**src/rtl/s2_route_demux_if.sv**
```systemverilog
// rtl/s2_route_demux_if.sv - handshake bundle for the S2-decoded 1-to-4 route demux
// Upstream word/select/valid/ready plus the four registered output lanes.
interface s2_route_demux_if #(
  parameter int N = 1
);
  logic [N-1:0] in_data;
  logic         in_valid;
  logic         in_ready;
  logic         A1;
  logic         B1;
  logic         A0;
  logic         B0;
  logic [N-1:0] out0;
  logic [N-1:0] out1;
  logic [N-1:0] out2;
  logic [N-1:0] out3;
  logic [3:0]   out_valid;
  logic [3:0]   out_ready;

  modport master (
    output in_data, in_valid, A1, B1, A0, B0, out_ready,
    input  in_ready, out0, out1, out2, out3, out_valid
  );

  modport slave (
    input  in_data, in_valid, A1, B1, A0, B0, out_ready,
    output in_ready, out0, out1, out2, out3, out_valid
  );
endinterface

```
**src/rtl/s2_route_demux.sv**
```systemverilog
// rtl/s2_route_demux.sv - registered 1-to-4 demux using the S2 select decode
// Each lane is a one-entry register with its own valid/ready handshake.
module s2_route_demux #(
  parameter int N = 1
) (
  input  logic             clk,
  input  logic             clr,
  s2_route_demux_if.slave  bus
);

  logic [1:0]   w_sel;
  logic         w_in_ready;
  logic         w_accept;
  logic [N-1:0] r_lane [4];
  logic [3:0]   r_valid;

  // S1 is an OR of its terms, S0 an AND, matching the S2 mux cell.
  assign w_sel      = {bus.A1 | bus.B1, bus.A0 & bus.B0};
  assign w_in_ready = ~r_valid[w_sel] | bus.out_ready[w_sel];
  assign w_accept   = bus.in_valid & w_in_ready;

  assign bus.in_ready  = w_in_ready;
  assign bus.out0      = r_lane[0];
  assign bus.out1      = r_lane[1];
  assign bus.out2      = r_lane[2];
  assign bus.out3      = r_lane[3];
  assign bus.out_valid = r_valid;

  always_ff @(posedge clk) begin
    if (clr) begin
      for (int k = 0; k < 4; k++) begin
        r_lane[k] <= '0;
      end
      r_valid <= 4'b0000;
    end else begin
      for (int k = 0; k < 4; k++) begin
        // Fill wins over consume so a simultaneous pop/push keeps the lane full.
        if (w_accept && (w_sel == 2'(k))) begin
          r_lane[k]  <= bus.in_data;
          r_valid[k] <= 1'b1;
        end else if (r_valid[k] && bus.out_ready[k]) begin
          r_valid[k] <= 1'b0;
        end
      end
    end
  end

endmodule

```
**src/flat_wrapper.sv**
```systemverilog
// flat-port wrapper written by rule: the top's interface ports become plain ports
module s2_route_demux_flat 
#(
  parameter int N = 1
)
  (clk, clr, bus_in_data, bus_in_valid, bus_A1, bus_B1, bus_A0, bus_B0, bus_out_ready, bus_in_ready, bus_out0, bus_out1, bus_out2, bus_out3, bus_out_valid);
  s2_route_demux_if #(.N(N)) bus_i ();
  input  logic clk;
  input  logic clr;
  input wire logic [$bits(bus_i.in_data)-1:0] bus_in_data;
  input wire logic [$bits(bus_i.in_valid)-1:0] bus_in_valid;
  input wire logic [$bits(bus_i.A1)-1:0] bus_A1;
  input wire logic [$bits(bus_i.B1)-1:0] bus_B1;
  input wire logic [$bits(bus_i.A0)-1:0] bus_A0;
  input wire logic [$bits(bus_i.B0)-1:0] bus_B0;
  input wire logic [$bits(bus_i.out_ready)-1:0] bus_out_ready;
  output wire logic [$bits(bus_i.in_ready)-1:0] bus_in_ready;
  output wire logic [$bits(bus_i.out0)-1:0] bus_out0;
  output wire logic [$bits(bus_i.out1)-1:0] bus_out1;
  output wire logic [$bits(bus_i.out2)-1:0] bus_out2;
  output wire logic [$bits(bus_i.out3)-1:0] bus_out3;
  output wire logic [$bits(bus_i.out_valid)-1:0] bus_out_valid;
  assign bus_i.in_data = bus_in_data;
  assign bus_i.in_valid = bus_in_valid;
  assign bus_i.A1 = bus_A1;
  assign bus_i.B1 = bus_B1;
  assign bus_i.A0 = bus_A0;
  assign bus_i.B0 = bus_B0;
  assign bus_i.out_ready = bus_out_ready;
  assign bus_in_ready = bus_i.in_ready;
  assign bus_out0 = bus_i.out0;
  assign bus_out1 = bus_i.out1;
  assign bus_out2 = bus_i.out2;
  assign bus_out3 = bus_i.out3;
  assign bus_out_valid = bus_i.out_valid;
  s2_route_demux #(.N(N)) u_core (.clk(clk), .clr(clr), .bus(bus_i));
endmodule
```
**config.mk**
```make
export PLATFORM = asap7
export DESIGN_NAME = s2_route_demux_flat
export DESIGN_NICKNAME = d
export VERILOG_FILES = /design/src/rtl/s2_route_demux_if.sv /design/src/rtl/s2_route_demux.sv /design/src/flat_wrapper.sv
export SDC_FILE = /design/constraint.sdc
export NUM_CORES = 1
export LEC_CHECK = 0
export CELL_PAD_IN_SITES_DETAIL_PLACEMENT = 1
export CELL_PAD_IN_SITES_GLOBAL_PLACEMENT = 1
export CORE_AREA = 0.5 0.5 4.7 4.9
export CORNER = BC
export DETAILED_ROUTE_END_ITERATION = 10
export DIE_AREA = 0 0 5.2 5.4
export DONT_BUFFER_PORTS = 1
export PLACE_DENSITY_LB_ADDON = 0.1
export SYNTH_ARGS = -nofsm -noshare
export SYNTH_HDL_FRONTEND = slang
export SYNTH_SLANG_ARGS = --single-unit
```
**constraint.sdc**
```tcl
# times in ps, capacitances in fF
create_clock -name clk -period 321 [get_ports clk]
set_input_delay 64.2 -clock clk [delete_from_list [all_inputs] [get_ports clk]]
set_output_delay 64.2 -clock clk [all_outputs]
set_load 3 [all_outputs]
```
# Word-level counts from Yosys, hierarchy flattened
# Memories as Yosys holds them, arrays and structs flattened.
# Index checks and enable logic that the tools add are counted.
[totals]
reg_bits = 4
ram_bits = 4
input_bits = 12
out_inout_bits = 9
wordCells = 61
memories = 1
[op_classes]
magnitude_cmp = 1
eq_ne = 3
muxes = 30
bitwise_logic = 9
n_reduce_logical = 13
[mem_list]
columns = ["memory", "depth", "width", "rd", "rd_clocked_by_memory_dff", "wr", "line", "rtl"]
rows = [
  ["u_core.r_lane", 4, 1, 4, 0, 4, "s2_route_demux.sv:14", "logic [N-1:0] r_lane [4];"],
]
[op_table]
columns = ["cell", "n"]
rows = [
  ["two-way mux 1 bit", 28],
  ["logical AND 1 bit", 8],
  ["nonzero test 2 bit", 4],
  ["bitwise OR 1 bit", 6],
  ["binary-select mux 1 bit (select 2 bit)", 2],
  ["equality test 2 bit (second input constant)", 2],
  ["less-than comparator 2 x 3 -> 1 bit (second input constant)", 1],
  ["bitwise AND 1 bit", 2],
  ["equality test 2 x 1 -> 1 bit (second input constant)", 1],
  ["logical NOT 2 bit", 1],
  ["NOT 1 bit", 1],
]

# Longest topological paths before layout
# Gate-level depths: netlist of the first run.
[depth]
depth_word = 11
depth_mapped = 3
depth_no_buf = 3

# Worst setup path after synthesis of the first run
# No wires, ideal clock.
[synth_timing]
path_type = "input to output"
from = "in bus_B0"
to = "out bus_in_ready"
t_arrival_ps = 125.7
required_ps = 256.8
slack_ps = 131.1
cell_stages = 3
n_path_buf = 0
path_cell_list = "OA211x2 > AO21x1 > AO21x1"
[synth_between]
elab_chain_cells = 5
word_cells_on_any_way = 7
cone_classes = "mux: 4; bitwise: 3"
[synth_rtl]
columns = ["item", "line", "rtl"]
rows = [
  ["start, declared", "flat_wrapper.sv:15", "input wire logic [$bits(bus_i.B0)-1:0] bus_B0;"],
  ["bitwise AND 1 bit (*)", "s2_route_demux.sv:18", "assign w_sel = {bus.A1 | bus.B1, bus.A0 & bus.B0};"],
  ["binary-select mux 1 bit (select 2 bit)", "s2_route_demux.sv:19", "assign w_in_ready = ~r_valid[w_sel] | bus.out_ready[w_sel];"],
  ["two-way mux 1 bit (not written as such)", "s2_route_demux.sv:19", ""],
  ["NOT 1 bit", "s2_route_demux.sv:19", ""],
  ["bitwise OR 1 bit (*)", "s2_route_demux.sv:19", ""],
  ["end, declared", "flat_wrapper.sv:17", "output wire logic [$bits(bus_i.in_ready)-1:0] bus_in_ready;"],
]
# Every way passes the cells marked *; elsewhere a longest branch is shown, timed or not. The select of a mux whose other input is x is not followed.

# Final worst setup path of the first run
[layout_timing]
from = "reg u_core.r_valid[1], in the netlist u_core.bus.out_valid[1]"
to = "out bus_in_ready"
[layout_between]
elab_chain_cells = 4
[layout_rtl]
columns = ["item", "line", "rtl"]
rows = [
  ["start, declared", "s2_route_demux.sv:15", "logic [3:0] r_valid;"],
  ["start signal, assigned", "s2_route_demux.sv:34", "r_valid <= 4'b0000;"],
  ["start signal, assigned by index", "s2_route_demux.sv:40", "r_valid[k] <= 1'b1;"],
  ["start signal, assigned by index", "s2_route_demux.sv:42", "r_valid[k] <= 1'b0;"],
  ["binary-select mux 1 bit (select 2 bit)", "s2_route_demux.sv:19", ""],
  ["two-way mux 1 bit (not written as such)", "s2_route_demux.sv:19", ""],
  ["NOT 1 bit", "s2_route_demux.sv:19", ""],
  ["bitwise OR 1 bit", "s2_route_demux.sv:19", ""],
]
# No other way between the ends. The select of a mux whose other input is x is not followed.

==> results of run 1 <==
==> stage by stage <==
stage               hold slack [ps]  cells  area (sq um)
floorplan                      38.8     51          6.36
global placement               40.3     83          7.29
detailed placement             40.2     83          7.29
CTS                            28.7     86          7.51
global route                   27.3     86          7.51
finish                         29.4     86          7.51
==> cell usage in the layout, fill, tap and decap left out <==
master     n
AND2x2     1
AND3x1     1
AND4x2     1
AND5x1     1
AO21x1     2
AOI211x1   3
AOI21x1    1
BUFx2      3
DFFHQNx1   8
INVx1     11
NAND2x2    1
NOR2x1     5
NOR3x1     1
OA211x2    4
OA21x2     3
OAI21x1    1
OR2x2      3
OR4x1      3
OR5x1      1
==> registers in the layout, summed over array words and instances (netlist names) <==
name	count
u_core.bus.out_valid	4
u_core.r_lane	4
==> worst reg2reg max path, stage by stage (launching register included) <==
cell	delay, ps
DFFHQNx1	44
NOR2x1	14
OR5x1	33
OA211x2	26
==> synth_stat cells <==
library cell / n
AOI21x1: 1
INVx1: 11
NOR3x1: 1
OR2x2: 3
AOI211x1: 3
DFFHQNx1: 8
OAI21x1: 1
NOR2x1: 5
AO21x1: 2
AND2x2: 1
AND5x1: 1
NAND2x2: 1
OA211x2: 4
OA21x2: 3
OR4x1: 3
OR5x1: 1
AND3x1: 1
AND4x2: 1
==> cell type report <==
type / instances / area, sq um / share of cell area (%)
Multi-Input combinational cell: 32 / 3.54 / 47.2
Sequential cell: 8 / 2.33 / 31.1
Inverter: 11 / 0.481 / 6.41
Tap cell: 32 / 0.933 / 12.4
Clock buffer: 3 / 0.219 / 2.91
==> routing by layer <==
layer,up-vias,part of all wire [%],global-route usage [%]
M1,185,-,-
M2,234,34,9.86
M3,32,46,11.9
M4,15,9.5,3.17
M5,0,9.5,4.93
M6,0,0,0
M7,-,0,0
==> where the power goes <==
group | total (W) | internal, W | leakage, nW | switching [W]
clock network | 0.0000252 | 0.0000125 | 0.130 | 0.0000126
registers | 0.0000409 | 0.0000399 | 1.31 | 0.000000976
logic | 0.0000118 | 0.00000512 | 2.42 | 0.00000668
total | 0.0000778 | 0.0000575 | 3.86 | 0.0000203
==> kinds of logic after synthesis <==
logic type | Yosys count
AOI/OAI and AO/OA | 14
buffers and inverters | 11
DFF | 8
and+or+nand+nor | 18
==> worst max-delay path by stage <==
stage,endpoint,start,cells past startpoint,slack [ps]
6_report,bus_in_ready,u_core.bus.out_valid[1]$_SDFFE_PP0P_,3,122
5_1_grt,bus_in_ready,u_core.bus.out_valid[1]$_SDFFE_PP0P_,3,118
4_1_cts,bus_in_ready,u_core.bus.out_valid[1]$_SDFFE_PP0P_,3,121
3_5_place_dp,bus_in_ready,bus_B0,3,128
3_3_place_gp,bus_in_ready,bus_B0,3,129
2_1_floorplan,bus_in_ready,bus_B0,3,131
==> results by group, run 1 <==
Detailed routing
  – Final ANT Viol Nets: 0
  – Wire per inst: 1.35 microns
  – Final WL: roughly 120 microns
  – WL M2: around 40 microns
  – Detail Route M3 WL: roughly 53 microns
  – Iteration-0 DRC count of the detailed router: 4
  – Via density: 5.42
  – M4 Routed Length: roughly 11 microns
  – Vias: ~470
  – DRC Markers: 0
  – Pre-Repair DR Iteration Count: 2

Power and ir drop
  – Max VDD drop: 0.00250 V
  – Final Total Pwr: slightly below 0.00008 W
  – Pleak: a little under 4 nW
  – Pwr Density: between 10000 and 15000 mW/mm^2

Cells and area
  – Final core occ: 41.8%
  – Share of cells above drive strength 1: just under 30%
  – P&R area growth vs syn: 18.1%
  – Fill cells: around 130
  – Nets: 68
  – Diode count: 0

Floorplan
  – Starting Density: between 30% and 40%
  – Die height: approximately 5.4 microns
  – I/O pin total: 21
  – DIE WIDTH: 5.20 microns
  – Core box area: 18.0 sq um
  – # rows: 16
  – Total die area: approximately 28 sq um

Global routing
  – Largest net degree at the start of global routing: 7
  – GRT Total Usage: under 10%
  – Gr ovfl total: 0
  – Vias in the first global route: between 500 and 600
  – First-pass GRT wire length: just under 200 microns

Logic synthesis
  – Mapped Cells: between 50 and 60
  – Register area share after synthesis: 36.7%
  – Synth top area share: between 30 and 40%
  – Synth Net Count: 63
  – Yosys top cell by area: DFFHQNx1
  – Avg Cell Area, Syn: roughly 0.12 sq um
  – Cell area after synthesis: around 6.4 sq um
  – Simple-gate share of the synthesized area: between 20 and 30%
  – Xor/xnor share of the synthesized area: 0%
  – Synth unique cells: 18
  – Area contributors post-synth: DFFHQNx1, AOI211x1, INVx1
  – Adder-cell share of the synthesized area: 0%
  – Compound-Gate Fraction of Synth Area: 26.8%
  – Flops & latches, synth: 8
  – Main combinational cell family by area after synthesis: simple AND/OR/NAND/NOR gates
  – Synth warnings: 1

Worst hold path
  – Hold Path Class: in2reg
  – Worst Min Path Start: clr
  – Hold Path Depth: 1
  – Hold path endpoint: u_core.bus.out_valid[0]$_SDFFE_PP0P_

Timing
  – Clock skew: between 0.07 and 0.08 ps
  – Setup-failing EPs final: 0
  – Final Cycle Share: between 60% and 70%
  – Max Freq: 5020 MHz
  – Setup WS post-layout: about 120 ps
  – Slew @ Worst Pin: 28.2 ps
  – Count of pins over their slew limit: 0
  – Relative slew slack: 91.2%
  – Unrepaired setup endpoints after global routing: no
  – Setup_tns: 0 ps
  – Tmin final: between 150 and 200 ps
  – Hold Violations, Final: 0

Clock network
  – CTS tree: done
  – Root Buffer: BUFx2
  – Htree depth: 1
  – Clk sinks: 8
  – Cts hold-fix bufs: 0
  – Reg clk slew, reported paths: approximately 11 ps
  – Post-CTS resize count: 0
  – Clock Latency Late Sink: about 27 ps
  – Clock buffer depth: 2
  – TritonCTS Buffers: 3
  – # Post-CTS Setup Buffers: 0

Setup path
  – R2r setup slk: just over 200 ps
  – Crit path DAT: between 100 and 150 ps
  – Critical path startpoint category: register
  – Cell family with most CP delay: compound AO/OA/AOI/OAI gates
  – Critical path's slowest cell: DFFHQNx1
  – WP buf/inv: 0
  – Reg2Reg Capture Point: u_core.r_lane[1]$_SDFFCE_PN0P_
  – Cells on worst reg2reg path: 3
  – Crit Path Max Fanout: 3
  – Most frequent CP cell: AO21x1
  – CP peak stage delay: between 40 and 50 ps
  – Worst path cell trace: OA211x2, AO21x1, AO21x1
  – Worst reg2reg path startpoint: u_core.bus.out_valid[1]$_SDFFE_PP0P_
  – Crit path required time: approximately 260 ps
  – Kind of critical path: reg2out
  – Critical Path End Type: output pin

Place
  – HPWL Detailed: 98.2 microns
  – DP Worst Slack: 128 ps
  – Routability cong.: roughly 0.48
  – IO Port Bufs: 0

Status
  – Status: finished, final reports clean

Run
  – Max Cap Violations: 0
Note: power is estimated with default switching activity, not from simulation.
==> run 2, diff against run 1 <==
Clock period 321 ps to 162 ps, I/O delays scaled along.
==> run 2 against run 1 <==
Net effect: setup slack got worse by 120 ps; count of clock-buffer cells in the layout unchanged; clock skew about the same; first-iteration DRC count increased by 50%; non-clock buffer count increased by 4; final cell count increased by 4.7%; worst hold slack got worse by 17 ps; register-to-register slack got worse by 170 ps; combinational power increased by 120%; global-route usage increased by 0.22 points; largest cell class unchanged; highest routed layer unchanged.
==> results by group, run 2 (same netlist as run 1, synthesis figures left out) <==
Setup path
  – Cells on worst reg2reg path: 4 (+1)
  – Worst path cell trace: OA211x2, AO21x1, AO21x2
  – R2r setup slk: 37 ps (-166 ps)
  – WP buf/inv: 0 (unchanged)
  – Critical path startpoint category: register
  – Critical Path End Type: output pin
  – Critical path depth: 3 (unchanged)
  – Crit path required time: 130 ps (-127 ps)
  – Critical path's slowest cell: DFFHQNx1
  – Kind of critical path: reg2out
  – CP peak stage delay: 38 ps (-5 ps)
  – Reg2Reg Capture Point: u_core.r_lane[3]$_DFFE_PP_
  – Crit path DAT: 128 ps (-7 ps)
  – Worst reg2reg path startpoint: u_core.bus.out_valid[3]$_SDFFE_PP0P_
  – Crit Path Max Fanout: 2 (-1)
  – Cell family with most CP delay: compound AO/OA/AOI/OAI gates

Global routing
  – Vias in the first global route: 532 (+3.7%)
  – Gr ovfl total: 0 (unchanged)
  – GRT Total Usage: 6.24% (+0.22 points)
  – Largest net degree at the start of global routing: 7 (unchanged)
  – First-pass GRT wire length: 210 microns (+6.1%)

Worst hold path
  – Hold Path Class: in2reg
  – Hold Path Depth: 2 (+1)
  – Hold path endpoint: u_core.bus.out_valid[0]$_SDFFE_PP0P_
  – Worst Min Path Start: clr

Detailed routing
  – Via density: 5.64 (+4.2%)
  – DRC Markers: 0 (unchanged)
  – Final WL: 134 microns (+16%)
  – Vias: 508 (+9.0%)
  – Pre-Repair DR Iteration Count: 2 (unchanged)
  – Wire per inst: 1.49 microns (+10%)
  – Final ANT Viol Nets: 0 (unchanged)
  – Detail Route M3 WL: 64 microns (+21%)
  – M4 Routed Length: 17 microns (+55%)
  – WL M2: 44 microns (+10%)
  – Iteration-0 DRC count of the detailed router: 6 (+2)

Clock network
  – Reg clk slew, reported paths: 11 ps (about the same)
  – Root Buffer: BUFx2
  – CTS tree: done
  – Clk sinks: 8 (unchanged)
  – Clock Latency Late Sink: 28 ps (about the same)
  – TritonCTS Buffers: 3 (unchanged)
  – Htree depth: 1 (unchanged)
  – Clock buffer depth: 2 (unchanged)

Cells and area
  – FF/Latch Area: 2.33 sq um (unchanged)
  – P&R area growth vs syn: 23.6%
  – Share of cells above drive strength 1: 36.2% (+6.6 points)
  – Fill cells: 136 (+7.9%)
  – Nets: 72 (+5.9%)
  – Fin area: 7.86 sq um (+4.7%)
  – Most frequent cells in the layout: INVx1, DFFHQNx1, NOR2x1
  – Diode count: 0 (unchanged)
  – Area of the multi-input gates: 3.56 sq um (+0.41%)
  – Finished Layout Cells: 90 (+4.7%)
  – Most common cell after layout, fill and taps aside: INVx1

Floorplan
  – Starting Density: 35.4% (unchanged)
  – # rows: 16 (unchanged)
  – I/O pin total: 21 (unchanged)
  – Die height: 5.40 microns (unchanged)
  – Total die area: 28.1 sq um (unchanged)
  – Core box area: 18.0 sq um (unchanged)
  – DIE WIDTH: 5.20 microns (unchanged)

Place
  – HPWL Detailed: 106 microns (+7.4%)
  – Placed Instance Area: 7.29 sq um (unchanged)
  – Placed cells: 83 (unchanged)
  – IO Port Bufs: 0 (unchanged)
  – Routability cong.: 0.479 (+0.10%)

Timing
  – Hold Violations, Final: 0 (unchanged)
  – Unrepaired setup endpoints after global routing: yes
  – Setup_tns: 0 ps (unchanged)
  – Final Cycle Share: between 90% and 100%
  – Slew @ Worst Pin: 29.5 ps (+1.28 ps)
  – Setup-failing EPs final: 0 (unchanged)
  – Worst Hold Slack: 12.8 ps (-16.6 ps)
  – Clock skew: 0.119 ps (+0.0405 ps)
  – Count of pins over their slew limit: 0 (unchanged)
  – Tmin final: between 150 and 200 ps
  – Relative slew slack: 90.8% (-0.40 points)
  – Max Freq: about 6200 MHz

Power and ir drop
  – Pwr Density: 20000 mW/mm^2 (+93%)
  – Max VDD drop: 0.00398 V (+59%)
  – Pleak: 4.32 nW (+12%)

Status
  – Status: finished, final reports clean

Run
  – Max Cap Violations: 0 (unchanged)
-- run 2: cell count changes in the layout (fill, tap and decap cells not counted) --
cell,change
BUFx2,+1
AO21x1,-1
BUFx3,+3
AO21x2,+1
-- run 2: area by class of cell --
type                            instances  share of cell area [%]
Clock buffer                            3                    2.78
Inverter                               11                    6.12
Multi-Input combinational cell         32                    45.3
Sequential cell                         8                    29.7
Tap cell                               32                    11.9
Timing Repair Buffer                    4                    4.27
-- run 2: per-stage QoR --
step	total power, W	setup WS, ps	utilization [%]
after floorplan	0.000105	30.0	-
after global placement	0.000107	27.6	40.6
after detailed placement	0.000107	26.7	40.6
after CTS	0.000156	0.651	42.7
after global routing	0.000161	-1.38	43.8
final	0.000157	1.67	43.8
-- run 2: worst reg2reg max path: stages (launching register included) --
cell and delay, ps:
DFFHQNx1 40, NOR2x1 15, BUFx3 18, OR4x1 25
OA211x2 26
-- run 2: timing repair --
item | CTS | global route
hold endpoints to repair | 3 | 0
setup endpoints to repair | 1 | 1
hold buffers | 1 | 0
setup buffers | 1 | 2
resized for setup | 0 | 1
pin swaps | 0 | 1
-- run 2: worst max path at each step --
stage                                    startpoint            to  slack [ps]
2_1_floorplan  u_core.bus.out_valid[1]$_SDFFE_PP0P_  bus_in_ready          30
3_3_place_gp   u_core.bus.out_valid[1]$_SDFFE_PP0P_  bus_in_ready          28
5_1_grt        u_core.bus.out_valid[1]$_SDFFE_PP0P_  bus_in_ready          -1
3_5_place_dp   u_core.bus.out_valid[1]$_SDFFE_PP0P_  bus_in_ready          27
4_1_cts        u_core.bus.out_valid[0]$_SDFFE_PP0P_  bus_in_ready         0.7
6_report       u_core.bus.out_valid[1]$_SDFFE_PP0P_  bus_in_ready           2
-- run 2: per-layer routing --
metal	track usage [%]	up-vias	part of all wire (%)
M7	0	-	0
M6	0	0	0
M5	3.45	0	6.0
M4	3.47	16	13
M3	12.7	40	48
M2	11.0	259	33
M1	-	193	-
-- run 2: where the power goes --
group	total, W	switching (W)	internal [W]
sequential	0.0000807	0.00000169	0.0000790
combinational	0.0000261	0.0000145	0.0000115
clock	0.0000501	0.0000253	0.0000248
total	0.000157	0.0000416	0.000115
==> run 3, diff against run 2 <==
Settings changed: CELL_PAD_IN_SITES_DETAIL_PLACEMENT 1 to default, CELL_PAD_IN_SITES_GLOBAL_PLACEMENT 1 to default, GPL_TIMING_DRIVEN from default to 0, PLACE_DENSITY_LB_ADDON 0.1 to default.
==> run 3 against run 2 <==
Net effect: routed wire length fell by 16%; global-route usage fell by 0.90 points; power rose by 0.32%; worst hold slack got worse by 0.42 ps; flip-flop and latch count did not move; combinational power fell by 2%; critical path type unchanged.
==> results by group, run 3 (same netlist as run 1, synthesis figures left out) <==
Clock network
  – TritonCTS Buffers: 3 (unchanged)
  – Root Buffer: BUFx2
  – Clock Latency Late Sink: 28 ps (about the same)
  – Htree depth: 1 (unchanged)
  – CTS tree: done
  – Reg clk slew, reported paths: 12 ps (about the same)
  – Clock buffer depth: 2 (unchanged)
  – Clk sinks: 8 (unchanged)

Detailed routing
  – Iteration-0 DRC count of the detailed router: 8 (+2)
  – Final WL: 113 microns (-16%)
  – M4 Routed Length: 15 microns (-12%)
  – DRC Markers: 0 (unchanged)
  – Vias: 474 (-6.7%)
  – Wire per inst: 1.26 microns (-16%)
  – Pre-Repair DR Iteration Count: 2 (unchanged)
  – Detail Route M3 WL: 46 microns (-28%)
  – Final ANT Viol Nets: 0 (unchanged)
  – WL M2: 39 microns (-11%)
  – Via density: 5.27 (-6.7%)

Place
  – Placed cells: 83 (unchanged)
  – HPWL Detailed: 91.6 microns (-13%)
  – IO Port Bufs: 0 (unchanged)
  – Routability cong.: 0.483 (+0.88%)

Cells and area
  – Finished Layout Cells: 90 (unchanged)
  – Nets: 72 (unchanged)
  – Final core occ: 43.8% (unchanged)
  – P&R area growth vs syn: 23.6% (unchanged)
  – Diode count: 0 (unchanged)
  – Most frequent cells in the layout: INVx1, DFFHQNx1, NOR2x1
  – Fill cells: 105 (-23%)
  – Share of cells above drive strength 1: 36.2% (unchanged)
  – Most common cell after layout, fill and taps aside: INVx1

Floorplan
  – Total die area: 28.1 sq um (unchanged)
  – DIE WIDTH: 5.20 microns (unchanged)
  – I/O pin total: 21 (unchanged)
  – # rows: 16 (unchanged)
  – Core box area: 18.0 sq um (unchanged)
  – Starting Density: 35.4% (unchanged)
  – Die height: 5.40 microns (unchanged)

Timing
  – Tmin final: 159 ps (-1.32 ps)
  – Max Freq: 6290 MHz (+0.83%)
  – Relative slew slack: 91.6% (+0.84 points)
  – Worst Hold Slack: 12.4 ps (-0.419 ps)
  – Setup-failing EPs final: 0 (unchanged)
  – Unrepaired setup endpoints after global routing: no
  – Slew @ Worst Pin: 26.8 ps (-2.70 ps)
  – Hold Violations, Final: 0 (unchanged)
  – Count of pins over their slew limit: 0 (unchanged)
  – Final Cycle Share: 98.2% (-0.82 points)
  – Clock skew: 0.0622 ps (-0.0564 ps)
  – Setup_tns: 0 ps (unchanged)

Worst hold path
  – Hold Path Class: in2reg
  – Hold path endpoint: u_core.bus.out_valid[0]$_SDFFE_PP0P_
  – Hold Path Depth: 2 (unchanged)
  – Worst Min Path Start: clr

Power and ir drop
  – Pwr Density: 20000 mW/mm^2 (+0.32%)
  – Max VDD drop: 0.00347 V (-13%)
  – Pleak: 4.31 nW (about the same)

Setup path
  – Critical path startpoint category: register
  – Kind of critical path: reg2out
  – Crit path required time: 130 ps (about the same)
  – Crit Path Max Fanout: 2 (unchanged)
  – Worst reg2reg path startpoint: u_core.bus.out_valid[3]$_SDFFE_PP0P_
  – R2r setup slk: 36 ps (about the same)
  – Reg2Reg Capture Point: u_core.r_lane[3]$_DFFE_PP_
  – Critical Path End Type: output pin
  – Cells on worst reg2reg path: 4 (unchanged)
  – Crit path DAT: 127 ps (about the same)

Status
  – Status: finished, final reports clean

Run
  – Max Cap Violations: 0 (unchanged)

Global routing
  – Largest net degree at the start of global routing: 7 (unchanged)
  – Gr ovfl total: 0 (unchanged)
  – Vias in the first global route: 469 (-12%)
  – GRT Total Usage: 5.34% (-0.90 points)
  – First-pass GRT wire length: 179 microns (-15%)
run 3: cell counts in the layout (fill, tap and decap cells not counted):
Identical to the previous run, type by type.
run 3: layout make-up:
cell class	count	area, sq um	share of cell area [%]
clock buffer	3	0.219	2.78
timing repair buffer	4	0.335	4.27
sequential	8	2.33	29.7
inverter	11	0.481	6.12
tap	32	0.933	11.9
multi-input combinational	32	3.56	45.3
run 3: worst max path at each step:
stage / from / endpoint / cells past startpoint
2_1_floorplan: u_core.bus.out_valid[1]$_SDFFE_PP0P_ / bus_in_ready / 3
3_3_place_gp: u_core.bus.out_valid[1]$_SDFFE_PP0P_ / bus_in_ready / 3
3_5_place_dp: u_core.bus.out_valid[1]$_SDFFE_PP0P_ / bus_in_ready / 3
4_1_cts: u_core.bus.out_valid[0]$_SDFFE_PP0P_ / bus_in_ready / 3
5_1_grt: u_core.bus.out_valid[0]$_SDFFE_PP0P_ / bus_in_ready / 3
6_report: u_core.bus.out_valid[1]$_SDFFE_PP0P_ / bus_in_ready / 3
run 3: report_power, final:
group          switching [W]  total (W)  leakage [nW]  internal, W
logic              0.0000142  0.0000257          2.88    0.0000115
clock network      0.0000261  0.0000510         0.130    0.0000248
registers         0.00000173  0.0000807          1.31    0.0000790
total              0.0000420   0.000157          4.31     0.000115
run 3: critical path, stage by stage, from the launching register on:
cell	delay, ps
DFFHQNx1	37
OA211x2	25
AO21x1	16
AO21x2	20
run 3: layer usage:
metal / global-route usage (%) / up-vias / share of wire [%]
M7: 0 / - / 0
M5: 4.60 / 0 / 8.8
M1: - / 193 / -
M4: 3.47 / 15 / 13
M2: 9.47 / 228 / 35
M3: 9.21 / 38 / 41
M6: 0 / 0 / 0
run 3: repair_timing:
action	CTS	global route
pin swaps	2	1
gates resized for setup	1	0
hold buffers	1	0
endpoints found under the hold margin	3	0
setup buffers	1	2
endpoints found under the setup margin	1	1
run 3: stage by stage:
step	total power, W	area (sq um)	worst slack, ps
after detailed placement	0.000107	7.29	27.4
after floorplan	0.000105	6.36	30.0
after CTS	0.000158	7.68	0.0713
after global routing	0.000161	7.86	0.184
final	0.000157	7.86	2.99
after global placement	0.000107	7.29	27.5
